[config.mk]
export PLATFORM = ihp-sg13g2
export DESIGN_NAME = rs_encoder
export DESIGN_NICKNAME = d
export VERILOG_FILES = /design/src/rtl/rs_pkg.sv /design/src/rtl/rs_lfsr_step.sv /design/src/rtl/rs_encoder.sv
export SDC_FILE = /design/constraint.sdc
export NUM_CORES = 1
export LEC_CHECK = 0
export BUFFER_PORTS_ARGS = -buffer_cell sg13g2_buf_2
export CAP_MARGIN = 20
export CORE_MARGIN = 35
export CORE_UTILIZATION = 45
export DETAILED_ROUTE_END_ITERATION = 12
export PLACE_DENSITY_LB_ADDON = 0.2
export SETUP_SLACK_MARGIN = 0.3
export SLEW_MARGIN = 10
export SYNTH_ARGS = -nofsm -noshare
export SYNTH_HDL_FRONTEND = slang
export SYNTH_SLANG_ARGS = --single-unit
[constraint.sdc]
create_clock -name clk -period 2 [get_ports clk]
set_clock_uncertainty 0.1 [all_clocks]
set_input_delay 0.4 -clock clk [delete_from_list [all_inputs] [get_ports clk]]
set_output_delay 0.4 -clock clk [all_outputs]
set_load 0.02 [all_outputs]
[src/rtl/rs_pkg.sv]
`default_nettype none
// ============================================================================
//  Module      : rs_pkg
//  Description : Shared constants, state encoding and GF(8) index-domain
//                arithmetic for the RS(7,3) encoder (primitive x^3+x+1).
//                Index encoding: 0 = zero, k in 1..7 = alpha^(k-1).
//  Revision    : 1.0 - initial release
// ============================================================================
package rs_pkg;

    localparam int SYM_W = 3;
    localparam int N_SYM = 7;
    localparam int K_SYM = 3;
    localparam int MSG_W = K_SYM * SYM_W;
    localparam int CW_W  = N_SYM * SYM_W;

    typedef logic [SYM_W-1:0] sym_t;

    // g(x) = x^4 + a^3 x^3 + x^2 + a x + a^3, index form
    localparam sym_t G3 = 3'd4;
    localparam sym_t G2 = 3'd1;
    localparam sym_t G1 = 3'd2;
    localparam sym_t G0 = 3'd4;

    // Controller states
    typedef logic [1:0] state_t;
    localparam state_t S_IDLE  = 2'd0;
    localparam state_t S_SHIFT = 2'd1;
    localparam state_t S_DONE  = 2'd2;

    // Index -> polynomial-basis bit pattern
    function automatic sym_t idx_to_poly(input sym_t a);
        sym_t p;
        case (a)
            3'd0:    p = 3'b000;
            3'd1:    p = 3'b100;
            3'd2:    p = 3'b010;
            3'd3:    p = 3'b001;
            3'd4:    p = 3'b110;
            3'd5:    p = 3'b011;
            3'd6:    p = 3'b111;
            default: p = 3'b101;
        endcase
        return p;
    endfunction

    // Polynomial-basis bit pattern -> index
    function automatic sym_t poly_to_idx(input sym_t p);
        sym_t a;
        case (p)
            3'b000:  a = 3'd0;
            3'b100:  a = 3'd1;
            3'b010:  a = 3'd2;
            3'b001:  a = 3'd3;
            3'b110:  a = 3'd4;
            3'b011:  a = 3'd5;
            3'b111:  a = 3'd6;
            default: a = 3'd7;
        endcase
        return a;
    endfunction

    // Field addition: XOR in the polynomial basis
    function automatic sym_t gf_add(input sym_t a, input sym_t b);
        return poly_to_idx(idx_to_poly(a) ^ idx_to_poly(b));
    endfunction

    // Field multiplication: add exponents mod 7; a zero operand forces zero
    function automatic sym_t gf_mul(input sym_t a, input sym_t b);
        logic [3:0] s;
        sym_t       r;
        s = {1'b0, a} + {1'b0, b} - 4'd2;
        if (s >= 4'd7) begin
            s = s - 4'd7;
        end
        r = s[2:0] + 3'd1;
        if (a == 3'd0 || b == 3'd0) begin
            r = 3'd0;
        end
        return r;
    endfunction

endpackage
`default_nettype wire

[src/rtl/rs_lfsr_step.sv]
`default_nettype none
// ============================================================================
//  Module      : rs_lfsr_step
//  Description : One combinational step of the RS(7,3) parity LFSR. Given the
//                feedback symbol and the current parity registers, produces
//                the next parity register contents.
//  Revision    : 1.0 - initial release
// ============================================================================
module rs_lfsr_step
    import rs_pkg::*;
(
    input  logic [SYM_W-1:0] i_fb,
    input  logic [SYM_W-1:0] i_r3,
    input  logic [SYM_W-1:0] i_r2,
    input  logic [SYM_W-1:0] i_r1,
    input  logic [SYM_W-1:0] i_r0,
    output logic [SYM_W-1:0] o_r3,
    output logic [SYM_W-1:0] o_r2,
    output logic [SYM_W-1:0] o_r1,
    output logic [SYM_W-1:0] o_r0
);

    // Shift toward r3, folding the generator-weighted feedback into each tap
    always_comb begin
        o_r3 = gf_add(i_r2, gf_mul(G3, i_fb));
        o_r2 = gf_add(i_r1, gf_mul(G2, i_fb));
        o_r1 = gf_add(i_r0, gf_mul(G1, i_fb));
        o_r0 = gf_mul(G0, i_fb);
    end

endmodule
`default_nettype wire

[src/rtl/rs_encoder.sv]
`default_nettype none
// ============================================================================
//  Module      : rs_encoder
//  Description : Systematic RS(7,3) encoder over GF(8). Accepts a 3-symbol
//                message, runs it through a serial parity LFSR (m2 first,
//                one symbol per cycle) and presents {m2,m1,m0,p3..p0} with a
//                valid/ready handshake. One codeword in flight at a time.
//  Revision    : 1.0 - initial release
// ============================================================================
module rs_encoder
    import rs_pkg::*;
(
    input  logic            clk,
    input  logic            reset,
    input  logic            in_valid,
    output logic            in_ready,
    input  logic [MSG_W-1:0] in_msg,
    output logic            out_valid,
    input  logic            out_ready,
    output logic [CW_W-1:0] out_codeword
);

    state_t            r_state;
    logic [MSG_W-1:0]  r_msg;
    logic [1:0]        r_count;
    sym_t              r_r3, r_r2, r_r1, r_r0;
    logic [CW_W-1:0]   r_codeword;

    sym_t              w_sym;
    sym_t              w_fb;
    sym_t              w_r3_nxt, w_r2_nxt, w_r1_nxt, w_r0_nxt;

    // Select the message symbol for this step, highest degree first
    always_comb begin
        case (r_count)
            2'd0:    w_sym = r_msg[8:6];
            2'd1:    w_sym = r_msg[5:3];
            default: w_sym = r_msg[2:0];
        endcase
        w_fb = gf_add(w_sym, r_r3);
    end

    rs_lfsr_step u_lfsr_step (
        .i_fb (w_fb),
        .i_r3 (r_r3),
        .i_r2 (r_r2),
        .i_r1 (r_r1),
        .i_r0 (r_r0),
        .o_r3 (w_r3_nxt),
        .o_r2 (w_r2_nxt),
        .o_r1 (w_r1_nxt),
        .o_r0 (w_r0_nxt)
    );

    // Controller, LFSR registers and output codeword register
    always_ff @(posedge clk or negedge reset) begin
        if (!reset) begin
            r_state    <= S_IDLE;
            r_msg      <= '0;
            r_count    <= 2'd0;
            r_r3       <= '0;
            r_r2       <= '0;
            r_r1       <= '0;
            r_r0       <= '0;
            r_codeword <= '0;
        end else begin
            case (r_state)
                S_IDLE: begin
                    if (in_valid) begin
                        r_msg   <= in_msg;
                        r_r3    <= '0;
                        r_r2    <= '0;
                        r_r1    <= '0;
                        r_r0    <= '0;
                        r_count <= 2'd0;
                        r_state <= S_SHIFT;
                    end
                end
                S_SHIFT: begin
                    r_r3 <= w_r3_nxt;
                    r_r2 <= w_r2_nxt;
                    r_r1 <= w_r1_nxt;
                    r_r0 <= w_r0_nxt;
                    if (r_count == 2'd2) begin
                        // Last message symbol: capture the finished codeword
                        r_count    <= 2'd0;
                        r_codeword <= {r_msg, w_r3_nxt, w_r2_nxt, w_r1_nxt, w_r0_nxt};
                        r_state    <= S_DONE;
                    end else begin
                        r_count <= r_count + 2'd1;
                    end
                end
                S_DONE: begin
                    if (out_ready) begin
                        r_state <= S_IDLE;
                    end
                end
                default: begin
                    r_state <= S_IDLE;
                end
            endcase
        end
    end

    // Handshake outputs decode directly from state so reset clears them at once
    always_comb begin
        in_ready     = (r_state == S_IDLE);
        out_valid    = (r_state == S_DONE);
        out_codeword = r_codeword;
    end

endmodule
`default_nettype wire
==> metrics.md, run 1 <==
| Metric | Value |
|---|---|
| Result of the run | `completed` |
| Crit. End Element | `flop` |
| Fraction of synthesized cell area taken by the top area cell type | `39.2%` |
| Leading cell types by total area after synthesis | `sg13g2_dfrbpq_1 (39%), sg13g2_mux2_1 (10%), sg13g2_o21ai_1 (6.2%)` |
| Signal arrival time at the worst endpoint | `1720 ps` |
| Yosys warns | `1` |
| Multiplexer share of the synthesized area | `11.1%` |
| Initial Util | `46.5%` |
| Fill cell total of the finished layout | `696` |
| RR Endpoint | `out_codeword[11]$_DFFE_PN0P_` |
| Tapcells | `0` |
| Gp weighted congestion | `0.475` |
| TritonCTS clock tree | `built` |
| Average footprint of a synthesized cell | `15.1 um2` |
| Startpoint-to-endpoint class of the critical path | `reg2reg` |
| First-pass iteration count of the detailed router | `4` |
| Cell type with the largest total area after synthesis | `sg13g2_dfrbpq_1` |
| Worst Hold Class | `reg2reg` |
| Fraction of layout instances using a drive strength above 1 | `17.0%` |
| Count of buffers from port buffering | `35` |
| Number of nets in the synthesized netlist | `393` |
| Number of max-slew violations in the final report | `0` |
| Post-detailed-route wirelength per cell | `26.4 um` |
| Die span in x | `183 um` |
| Clock insertion delay at the later pin of the skew report | `230 ps` |
| Cell Rows | `29` |
| Share of the synthesized netlist area taken by xor and xnor gates | `7.07%` |
| # diodes | `0` |
| Fraction of the mapped netlist area in compound gates | `13.1%` |
| Root buffer cell | `sg13g2_buf_4` |
| Element type at the critical path start | `flop` |
| Maximum count of clock buffers along a single path | `2` |
| Core box area | `0.0124 mm2` |
| All-Layer GR Usage | `4.74%` |
| Largest family of logic cells by synthesized area | `simple AND/OR/NAND/NOR gates` |
| Drt initial violations | `208` |
| Number of distinct library cell variants in the gate-level netlist after synthesis | `29` |
| Worst Reg2Reg Path Length in Cells | `8` |
| Number of H-tree levels | `3` |
| Endpoint required time on the critical path | `2000 ps` |
| Part of the cycle the worst path needs | `86.0%` |
| Instance count along the most critical hold path | `2` |
| Number of buffers created by CTS | `9` |
| End of the worst hold path | `out_codeword[4]$_DFFE_PN0P_` |
| Die area | `0.0335 mm2` |
| Worst hold start | `out_codeword[4]$_DFFE_PN0P_` |
| Setup slack of the most critical reg-to-reg path | `280 ps` |
| Primary FF master, synth | `sg13g2_dfrbpq_1` |
| Number of hold violations in the final report | `0` |
| Max-capacitance violation count | `0` |
| Via density per instance | `6.49` |
| Total wire length after detailed routing | `12700 um` |
| Synthesized netlist cell count | `380` |
| Final total negative setup slack | `0 ps` |
| Setup repair after global routing missed its margin | `true` |
| Placed wire-length estimate after detailed placement | `9310 um` |
| Global-route wire length before repair | `18700 um` |
| Max-fanout violation count | `0` |
| Achievable Freq | `0.582 GHz` |
| Final setup violation count | `0` |
| Simple logic cell fraction of the synthesized area | `23.9%` |
| Number of global-route vias before repair | `2958` |
| Post-route minimum period | `1720 ps` |
| Clk sink count | `46` |
| Vias post-DR | `3122` |
| Sequential area share after synthesis | `39.2%` |
| Net total in the final layout | `494` |
| Most common cell in the synthesized netlist | `sg13g2_dfrbpq_1` |
| Number of flip-flops and latches in the synthesized netlist | `46` |
| Drt drc | `0` |
| Number of I/O pins | `36` |
| Reg-to-reg critical path startpoint | `r_count[0]$_DFFE_PN0P_` |
| Antenna violations before repair | `0` |
| Synth top cells by count | `sg13g2_dfrbpq_1 (46), sg13g2_nand2_1 (44), sg13g2_o21ai_1 (39)` |
| Worst-path clk slew | `50 ps` |
| Worst-Margin Slew | `322 ps` |
| Maximum number of pins on one net before global-route repair | `9` |
| Remaining global-route overflow | `0` |
| Crit-path max FO | `6` |
| Antenna violation net count after detailed routing | `0` |
| Post-Synthesis Cell Area | `0.00575 mm2` |
| Chip Height | `183 um` |
| Worst relative slew slack | `87.2%` |
| Layout area overhead | `17.4%` |
[cells in the final DEF (no fill, tap or decap), drive strengths merged, types with 4 or more instances in the layout]
| cell | Yosys | layout |
|---|---|---|
| a21o | 6 | 6 |
| a21oi | 19 | 19 |
| a221oi | 6 | 6 |
| a22oi | 6 | 6 |
| and2 | 8 | 8 |
| buf | 31 | 130 |
| dfrbpq | 46 | 46 |
| inv | 10 | 12 |
| mux2 | 35 | 35 |
| nand2 | 44 | 44 |
| nand2b | 12 | 12 |
| nand3 | 15 | 15 |
| nand3b | 5 | 5 |
| nand4 | 17 | 17 |
| nor2 | 21 | 21 |
| nor2b | 7 | 7 |
| nor3 | 9 | 9 |
| nor4 | 4 | 4 |
| o21ai | 39 | 39 |
| or3 | 4 | 4 |
| xnor2 | 22 | 22 |
| xor2 | 6 | 6 |
[through the flow]
stage	setup slack (ps)	instances	hold WS [ps]	area (um2)	util [%]
floorplan	314	380	180	5750	-
global placement	152	427	172	6120	49.5
detailed placement	53.3	427	175	6120	49.5
CTS	304	459	188	6470	52.3
global route	174	481	205	6750	54.6
finish	281	481	185	6750	54.6
[routing by layer]
layer,wire length [um],up-vias,global-route usage [%]
Metal1,-,1573,-
Metal5,35,-,0
Metal3,5660,99,7.76
Metal2,6500,1446,11.6
Metal4,478,4,0
[final cells by class]
| cell class | count | area, um2 | share of cell area (%) |
|---|---|---|---|
| clock buffer | 9 | 131 | 1.94 |
| clock inverter | 2 | 10.9 | 0.161 |
| inverter | 10 | 54.4 | 0.807 |
| multi-input combinational | 293 | 3230 | 47.9 |
| sequential | 46 | 2260 | 33.5 |
| timing repair buffer | 121 | 1060 | 15.8 |
[worst max path at each step]
| stage | start | depth (start not counted) | to | slack [ps] |
|---|---|---|---|---|
| floorplan | r_count[0]$_DFFE_PN0P_ | 9 | r_r3[1]$_DFFE_PN0P_ | 310 |
| global placement | r_count[0]$_DFFE_PN0P_ | 7 | r_r1[2]$_DFFE_PN0P_ | 150 |
| detailed placement | r_count[0]$_DFFE_PN0P_ | 7 | r_r3[2]$_DFFE_PN0P_ | 50 |
| CTS | r_count[0]$_DFFE_PN0P_ | 7 | r_r2[1]$_DFFE_PN0P_ | 300 |
| global route | r_count[0]$_DFFE_PN0P_ | 8 | out_codeword[11]$_DFFE_PN0P_ | 170 |
| finish | r_count[0]$_DFFE_PN0P_ | 8 | out_codeword[11]$_DFFE_PN0P_ | 280 |
[worst max-delay path, cell delays in order (launching register included)]
cell and delay (ps):
sg13g2_dfrbpq_2 230, sg13g2_mux2_2 200, sg13g2_o21ai_1 100, sg13g2_buf_2 130, sg13g2_nand2_1 170, sg13g2_xnor2_1 270
sg13g2_nand4_1 190, sg13g2_and3_1 120, sg13g2_a22oi_1 70
[logic make-up after synthesis]
family                 Yosys count
buffers and inverters           41
AND/OR/NAND/NOR                154
AO/OA/AOI/OAI                   76
multiplexers                    35
flip-flops                      46
XOR/XNOR                        28
[state kept, by name (all words and copies together), names as in the netlist]
register and flops:
r_r0 3, r_r2 3, r_msg 9, r_r1 3, r_r3 3, out_codeword 21, r_state 2, r_count 2
[repair_timing]
action | 4_1_cts | 5_1_grt
gates resized for setup | 14 | 18
hold buffers | 0 | 0
pin swaps | 12 | 27
setup buffers | 21 | 22
hold endpoints to repair | 0 | 0
endpoints found under the setup margin | 24 | 29
Power of run 1 is not shown: default switching activity piles up to over one toggle a cycle in this logic, so the estimate is an artifact.
==> inputs of run 2 (changes only) <==
--- a/config.mk
+++ b/config.mk
@@ -5,6 +5,7 @@
 export SDC_FILE = /design/constraint.sdc
 export NUM_CORES = 1
 export LEC_CHECK = 0
+export ABC_AREA = 1
 export BUFFER_PORTS_ARGS = -buffer_cell sg13g2_buf_2
 export CAP_MARGIN = 20
 export CORE_MARGIN = 35
==> constraint.sdc (replaced) <==
create_clock -name clk -period 2 [get_ports clk]
set_clock_uncertainty 0.1 [all_clocks]
set_input_delay 0.4 -clock clk [delete_from_list [all_inputs] [get_ports clk]]
set_output_delay 0.4 -clock clk [all_outputs]
set_load 0.005 [all_outputs]
==> metrics.md, run 2 <==
| Metric | Value |
|---|---|
| Result of the run | `completed` |
| Number of nets in the synthesized netlist | `275 (-30%)` |
| Fraction of layout instances using a drive strength above 1 | `23.9% (+6.8 points)` |
| Worst relative slew slack | `82.8% (-4.4 points)` |
| Crit-path max FO | `8 (+2)` |
| Total wire length after detailed routing | `7840 um (-38%)` |
| Startpoint-to-endpoint class of the critical path | `reg2reg` |
| Chip Height | `168 um (-8.4%)` |
| Post-detailed-route wirelength per cell | `23.7 um (-10%)` |
| Drt drc | `0 (unchanged)` |
| Yosys warns | `1 (unchanged)` |
| Number of flip-flops in the largest register | `21 (unchanged)` |
| Number of H-tree levels | `3 (unchanged)` |
| Max-capacitance violation count | `0 (unchanged)` |
| Drt initial violations | `98 (-53%)` |
| Number of hold violations in the final report | `0 (unchanged)` |
| Maximum number of pins on one net before global-route repair | `9 (unchanged)` |
| Worst Hold Class | `reg2reg` |
| Global-route wire length before repair | `12200 um (-35%)` |
| Number of global-route vias before repair | `1920 (-35%)` |
| Instance count along the most critical hold path | `2 (unchanged)` |
| Final total negative setup slack | `0 ps (unchanged)` |
| Global routing Metal3 resource utilization | `6.49% (-1.3 points)` |
| Layout area overhead | `16.4%` |
| Root buffer cell | `sg13g2_buf_4` |
| Antenna violations before repair | `0 (unchanged)` |
| First-pass iteration count of the detailed router | `4 (unchanged)` |
| Clk sink count | `46 (unchanged)` |
| Via density per instance | `5.62 (-13%)` |
| Most used routing layer | `Metal2` |
| Metal2 Track Usage GR | `9.04% (-2.5 points)` |
| Count of buffers from port buffering | `35 (unchanged)` |
| Final setup violation count | `0 (unchanged)` |
| Remaining global-route overflow | `0 (unchanged)` |
| Die area | `0.0281 mm2 (-16%)` |
| Setup repair after global routing missed its margin | `true` |
| Worst-path clk slew | `40 ps (about the same)` |
| Endpoint required time on the critical path | `2010 ps (about the same)` |
| Post-route minimum period | `1690 ps (-33.0 ps)` |
| Cell Rows | `25 (-14%)` |
| Maximum count of clock buffers along a single path | `2 (unchanged)` |
| Net total in the final layout | `344 (-30%)` |
| Synthesized netlist cell count | `262 (-31%)` |
| Leading cell types by total area after synthesis | `sg13g2_dfrbpq_1 (53%), sg13g2_nand2_1 (10%), sg13g2_mux2_1 (8.5%)` |
| Part of the cycle the worst path needs | `84.3% (-1.6 points)` |
| Worst-Margin Slew | `432 ps (+110 ps)` |
| Clock insertion delay at the later pin of the skew report | `230 ps (about the same)` |
| Max-fanout violation count | `0 (unchanged)` |
| Die span in x | `168 um (-8.4%)` |
| Gp weighted congestion | `0.491 (+3.3%)` |
| Antenna violation net count after detailed routing | `0 (unchanged)` |
| Element type at the critical path start | `flop` |
| Average footprint of a synthesized cell | `16.4 um2 (+8.1%)` |
| Number of max-slew violations in the final report | `0 (unchanged)` |
| Number of I/O pins | `36 (unchanged)` |
| Initial Util | `46.5% (about the same)` |
| Commonest non-fill, non-tap cell in the layout | `sg13g2_nand2_1` |
| Most common cell in the synthesized netlist | `sg13g2_nand2_1` |
| Fraction of synthesized cell area taken by the top area cell type | `52.6% (+13 points)` |
| Cell type with the largest total area after synthesis | `sg13g2_dfrbpq_1` |
| Sequential area share after synthesis | `52.6% (+13 points)` |
| # diodes | `0 (unchanged)` |
| Tapcells | `0 (unchanged)` |
| Vias post-DR | `1861 (-40%)` |
| Number of distinct library cell variants in the gate-level netlist after synthesis | `21 (-28%)` |
| Signal arrival time at the worst endpoint | `1700 ps (-20 ps)` |
| Placed wire-length estimate after detailed placement | `6300 um (-32%)` |
| TritonCTS clock tree | `built` |
| Core box area | `0.00921 mm2 (-26%)` |
| Most used cells in the layout excluding fill and tap cells | `sg13g2_nand2_1 (46), sg13g2_dfrbpq_1 (44), sg13g2_buf_2 (36)` |
| Achievable Freq | `0.593 GHz (+2.0%)` |
| Number of buffers created by CTS | `9 (unchanged)` |
| Fraction of Metal4 tracks used by global routing | `0% (unchanged)` |
| Synth top cells by count | `sg13g2_nand2_1 (61), sg13g2_dfrbpq_1 (46), sg13g2_o21ai_1 (31)` |
| Primary FF master, synth | `sg13g2_dfrbpq_1` |
| Number of flip-flops and latches in the synthesized netlist | `46 (unchanged)` |
| All-Layer GR Usage | `3.82% (-0.92 points)` |
| Worst Reg2Reg Path Length in Cells | `13 (+5)` |
| Crit. End Element | `flop` |
| Post-Synthesis Cell Area | `0.00428 mm2 (-25%)` |
==> run 2: changes by cell type in the layout (fill, tap and decap cells not counted), moves of 10 or more <==
cell | previous run | this run
sg13g2_inv_1 | 12 | 27
sg13g2_buf_1 | 65 | 27
sg13g2_a21oi_1 | 16 | 4
sg13g2_nand4_1 | 17 | 0
sg13g2_nand2_2 | 3 | 22
sg13g2_buf_2 | 49 | 36
sg13g2_mux2_1 | 31 | 20
sg13g2_nand2b_1 | 12 | 2
sg13g2_nor2_1 | 20 | 8
==> run 2: layout make-up <==
type                            instances  area (um2)
Fill cell                             516        4220
Sequential cell                        46        2260
Multi-Input combinational cell        181        1880
Timing Repair Buffer                   63         523
Inverter                               30         183
Clock buffer                            9         131
Clock inverter                          2        10.9
==> run 2: final timing paths <==
check	slack [ps]	endpoint	startpoint
setup / recovery	310	out_codeword[10]$_DFFE_PN0P_	r_count[1]$_DFFE_PN0P_
hold / removal	190	out_codeword[8]$_DFFE_PN0P_	out_codeword[8]$_DFFE_PN0P_
setup reg to reg	310	out_codeword[10]$_DFFE_PN0P_	r_count[1]$_DFFE_PN0P_
hold reg to reg	190	out_codeword[8]$_DFFE_PN0P_	out_codeword[8]$_DFFE_PN0P_
max in group asynchronous	1050	r_r3[0]$_DFFE_PN0P_	reset
min in group asynchronous	320	r_msg[0]$_DFFE_PN0P_	reset
==> run 2: kinds of logic (layout without fill, tap and decap cells) <==
kind of cell	count (synthesis)	in the layout	share of synthesized area, %
mux	20	20	8.47
compound gates	37	37	7.92
xor+xnor	17	17	5.76
simple gates	107	107	20.2
flops	46	46	52.6
buf+inv	35	104	5.04
==> run 2: through the flow <==
step | std cells | worst slack [ps] | instance area [um2] | utilization, % | hold slack, ps
after global routing | 331 | 166 | 4990 | 54.1 | 208
after CTS | 322 | 309 | 4860 | 52.8 | 195
final | 331 | 314 | 4990 | 54.1 | 193
after detailed placement | 307 | 209 | 4670 | 50.8 | 182
after global placement | 307 | 262 | 4670 | 50.8 | 178
after floorplan | 262 | 432 | 4280 | - | 168
==> run 2: critical path, cell delays in order (launching register included) <==
cell	delay, ps
sg13g2_dfrbpq_2	250
sg13g2_inv_8	50
sg13g2_nand3_1	50
sg13g2_nand2_2	50
sg13g2_nor2b_2	80
sg13g2_xnor2_1	120
sg13g2_xnor2_1	180
sg13g2_xnor2_1	160
sg13g2_buf_2	120
sg13g2_xor2_1	140
sg13g2_nand2_2	80
sg13g2_nand3_1	60
sg13g2_nand3_1	70
sg13g2_nand2_1	60
==> run 2: per-layer routing <==
metal   vias to the layer above  routed length [um]
Metal3                       18                3580
Metal1                     1025                   -
Metal4                        0                  56
Metal5                        -                   0
Metal2                      818                4210
==> run 2: what timing repair did <==
item	CTS	global route
resized for setup	4	17
hold buffers	0	0
pin swaps	3	14
endpoints found under the setup margin	12	29
setup buffers	4	9
Power of run 2 is left out for the same reason.
==> inputs of run 3 (changes only) <==
==> constraint.sdc (replaced) <==
create_clock -name clk -period 1.5 [get_ports clk]
set_clock_uncertainty 0.1 [all_clocks]
set_input_delay 0.3 -clock clk [delete_from_list [all_inputs] [get_ports clk]]
set_output_delay 0.3 -clock clk [all_outputs]
set_load 0.005 [all_outputs]
==> metrics.md, run 3 (synthesis results as in run 2) <==
| Metric | Value |
|---|---|
| Result of the run | `finished, violations left` |
| Violations in the final reports | `negative setup slack` |
| Worst-Margin Slew | `214 ps (-218 ps)` |
| Net total in the final layout | `383 (+11%)` |
| Post-detailed-route wirelength per cell | `22.3 um (-5.7%)` |
| Tapcells | `0 (unchanged)` |
| Core box area | `0.00921 mm2 (unchanged)` |
| Number of H-tree levels | `3 (unchanged)` |
| Commonest non-fill, non-tap cell in the layout | `sg13g2_buf_1` |
| Cell Rows | `25 (unchanged)` |
| First-pass iteration count of the detailed router | `4 (unchanged)` |
| Fill cell total of the finished layout | `533 (+3.3%)` |
| Worst relative slew slack | `91.5% (+8.7 points)` |
| Chip Height | `168 um (unchanged)` |
| Fraction of layout instances using a drive strength above 1 | `24.3% (+0.46 points)` |
| Number of I/O pins | `36 (unchanged)` |
| Setup WS post-layout | `-181 ps (-494 ps)` |
| Vias post-DR | `1977 (+6.2%)` |
| Part of the cycle the worst path needs | `112% (+28 points)` |
| Max-capacitance violation count | `0 (unchanged)` |
| Number of flip-flops in the largest register | `21 (unchanged)` |
| Final Hold Slack | `144 ps (-48.9 ps)` |
| Signal arrival time at the worst endpoint | `1700 ps (about the same)` |
| Count of buffers from port buffering | `35 (unchanged)` |
| Placed wire-length estimate after detailed placement | `6620 um (+5.0%)` |
| Most used cells in the layout excluding fill and tap cells | `sg13g2_buf_1 (59), sg13g2_nand2_1 (48), sg13g2_buf_2 (45)` |
| End of the worst hold path | `r_msg[7]$_DFFE_PN0P_` |
| Post-route minimum period | `1680 ps (-5.84 ps)` |
| Number of buffers created by CTS | `9 (unchanged)` |
| TritonCTS clock tree | `built` |
| Final setup violation count | `22 (+22)` |
| Initial Util | `46.5% (unchanged)` |
| Clk sink count | `46 (unchanged)` |
| All-Layer GR Usage | `4.10% (+0.28 points)` |
| Global-route wire length before repair | `12900 um (+5.8%)` |
| Startpoint-to-endpoint class of the critical path | `reg2reg` |
| Crit. End Element | `flop` |
| Area occupied by registers | `0.00226 mm2 (about the same)` |
| Maximum number of pins on one net before global-route repair | `9 (unchanged)` |
| Crit-path max FO | `6 (-2)` |
| Setup slack of the most critical reg-to-reg path | `-180 ps (-490 ps)` |
| Instance count along the most critical hold path | `3 (+1)` |
| Max-fanout violation count | `0 (unchanged)` |
| RR Endpoint | `r_r3[1]$_DFFE_PN0P_` |
| Layout area overhead | `24.6%` |
| Clock insertion delay at the later pin of the skew report | `240 ps (about the same)` |
| Die span in x | `168 um (unchanged)` |
| Worst-path clk slew | `50 ps (about the same)` |
| # diodes | `0 (unchanged)` |
| Endpoint required time on the critical path | `1520 ps (-490 ps)` |
| Number of global-route vias before repair | `2031 (+5.8%)` |
| Gp weighted congestion | `0.482 (-1.8%)` |
| Element type at the critical path start | `flop` |
| Total wire length after detailed routing | `8360 um (+6.5%)` |
| Multi-input logic area | `0.00187 mm2 (-0.48%)` |
| Count of hold buffers inserted by post-cts repair | `0 (unchanged)` |
| Drt drc | `0 (unchanged)` |
| Maximum count of clock buffers along a single path | `2 (unchanged)` |
| Reg-to-reg critical path startpoint | `r_count[0]$_DFFE_PN0P_` |
| Number of max-slew violations in the final report | `0 (unchanged)` |
| Worst Reg2Reg Path Length in Cells | `14 (+1)` |
| Worst hold start | `in_msg[7]` |
| Drt initial violations | `79 (-19%)` |
| Worst Hold Class | `in2reg` |
| Achievable Freq | `0.595 GHz (+0.35%)` |
| Antenna violation net count after detailed routing | `0 (unchanged)` |
| Root buffer cell | `sg13g2_buf_4` |
| Number of hold violations in the final report | `0 (unchanged)` |
| Via density per instance | `5.29 (-6.0%)` |
| Antenna violations before repair | `0 (unchanged)` |
| Setup repair after global routing missed its margin | `true` |
| Die area | `0.0281 mm2 (unchanged)` |
| Remaining global-route overflow | `0 (unchanged)` |
-- run 3: worst max-delay path by stage --
stage                                       from                           to  slack (ps)  cells after the start
after global placement    r_count[1]$_DFFE_PN0P_  out_codeword[4]$_DFFE_PN0P_        -120                     14
after floorplan           r_count[1]$_DFFE_PN0P_  out_codeword[5]$_DFFE_PN0P_         -30                     14
after CTS                 r_count[1]$_DFFE_PN0P_          r_r3[1]$_DFFE_PN0P_        -130                     15
after global routing      r_count[0]$_DFFE_PN0P_          r_r1[1]$_DFFE_PN0P_        -310                     15
final                     r_count[0]$_DFFE_PN0P_          r_r3[1]$_DFFE_PN0P_        -180                     14
after detailed placement  r_count[1]$_DFFE_PN0P_          r_r3[1]$_DFFE_PN0P_        -170                     17
-- run 3: what timing repair did --
| action | CTS | global route |
|---|---|---|
| pin swaps | 19 | 14 |
| gates resized for setup | 20 | 8 |
| setup endpoints to repair | 33 | 27 |
| setup buffers | 6 | 3 |
-- run 3: layout make-up --
type                            count  area share [%]
Inverter                           30            3.57
Multi-Input combinational cell    181            35.1
Clock buffer                       13            2.99
Timing Repair Buffer              102            15.8
Clock inverter                      2           0.204
Sequential cell                    46            42.3
-- run 3: worst max-delay path, stage by stage, from the launching register on --
cell and delay (ps):
sg13g2_dfrbpq_2 230, sg13g2_nor3_1 140, sg13g2_nor2_2 80, sg13g2_inv_1 50
sg13g2_nand2b_1 100, sg13g2_nand2_2 60, sg13g2_nand2_1 60, sg13g2_nand2_2 50
sg13g2_xnor2_1 150, sg13g2_buf_1 120, sg13g2_xnor2_1 120, sg13g2_nand2_2 90
sg13g2_nand3_1 80, sg13g2_nand3_1 80, sg13g2_nand2_1 60
-- run 3: per-layer routing --
metal   wire length [um]  up-vias  part of all wire (%)  GRT usage [%]
Metal1                 -     1108                     -              -
Metal2              4790      831                    57           10.6
Metal3              3400       38                    41           6.27
Metal4               173        0                   2.1              0
Metal5                 0        -                     0              0
-- run 3: metrics by stage --
step | util, % | std cells | worst slack (ps) | setup TNS (ps) | cell area (um2)
5_1_grt | 58.0 | 374 | -309 | -5320 | 5340
3_3_place_gp | 54.3 | 350 | -115 | -1620 | 5000
6_report | 58.0 | 374 | -181 | -2460 | 5340
2_1_floorplan | - | 262 | -31.5 | -62.6 | 4290
4_1_cts | 57.5 | 371 | -130 | -1850 | 5300
3_5_place_dp | 54.3 | 350 | -174 | -2340 | 5000
Power of run 3 is left out for the same reason.
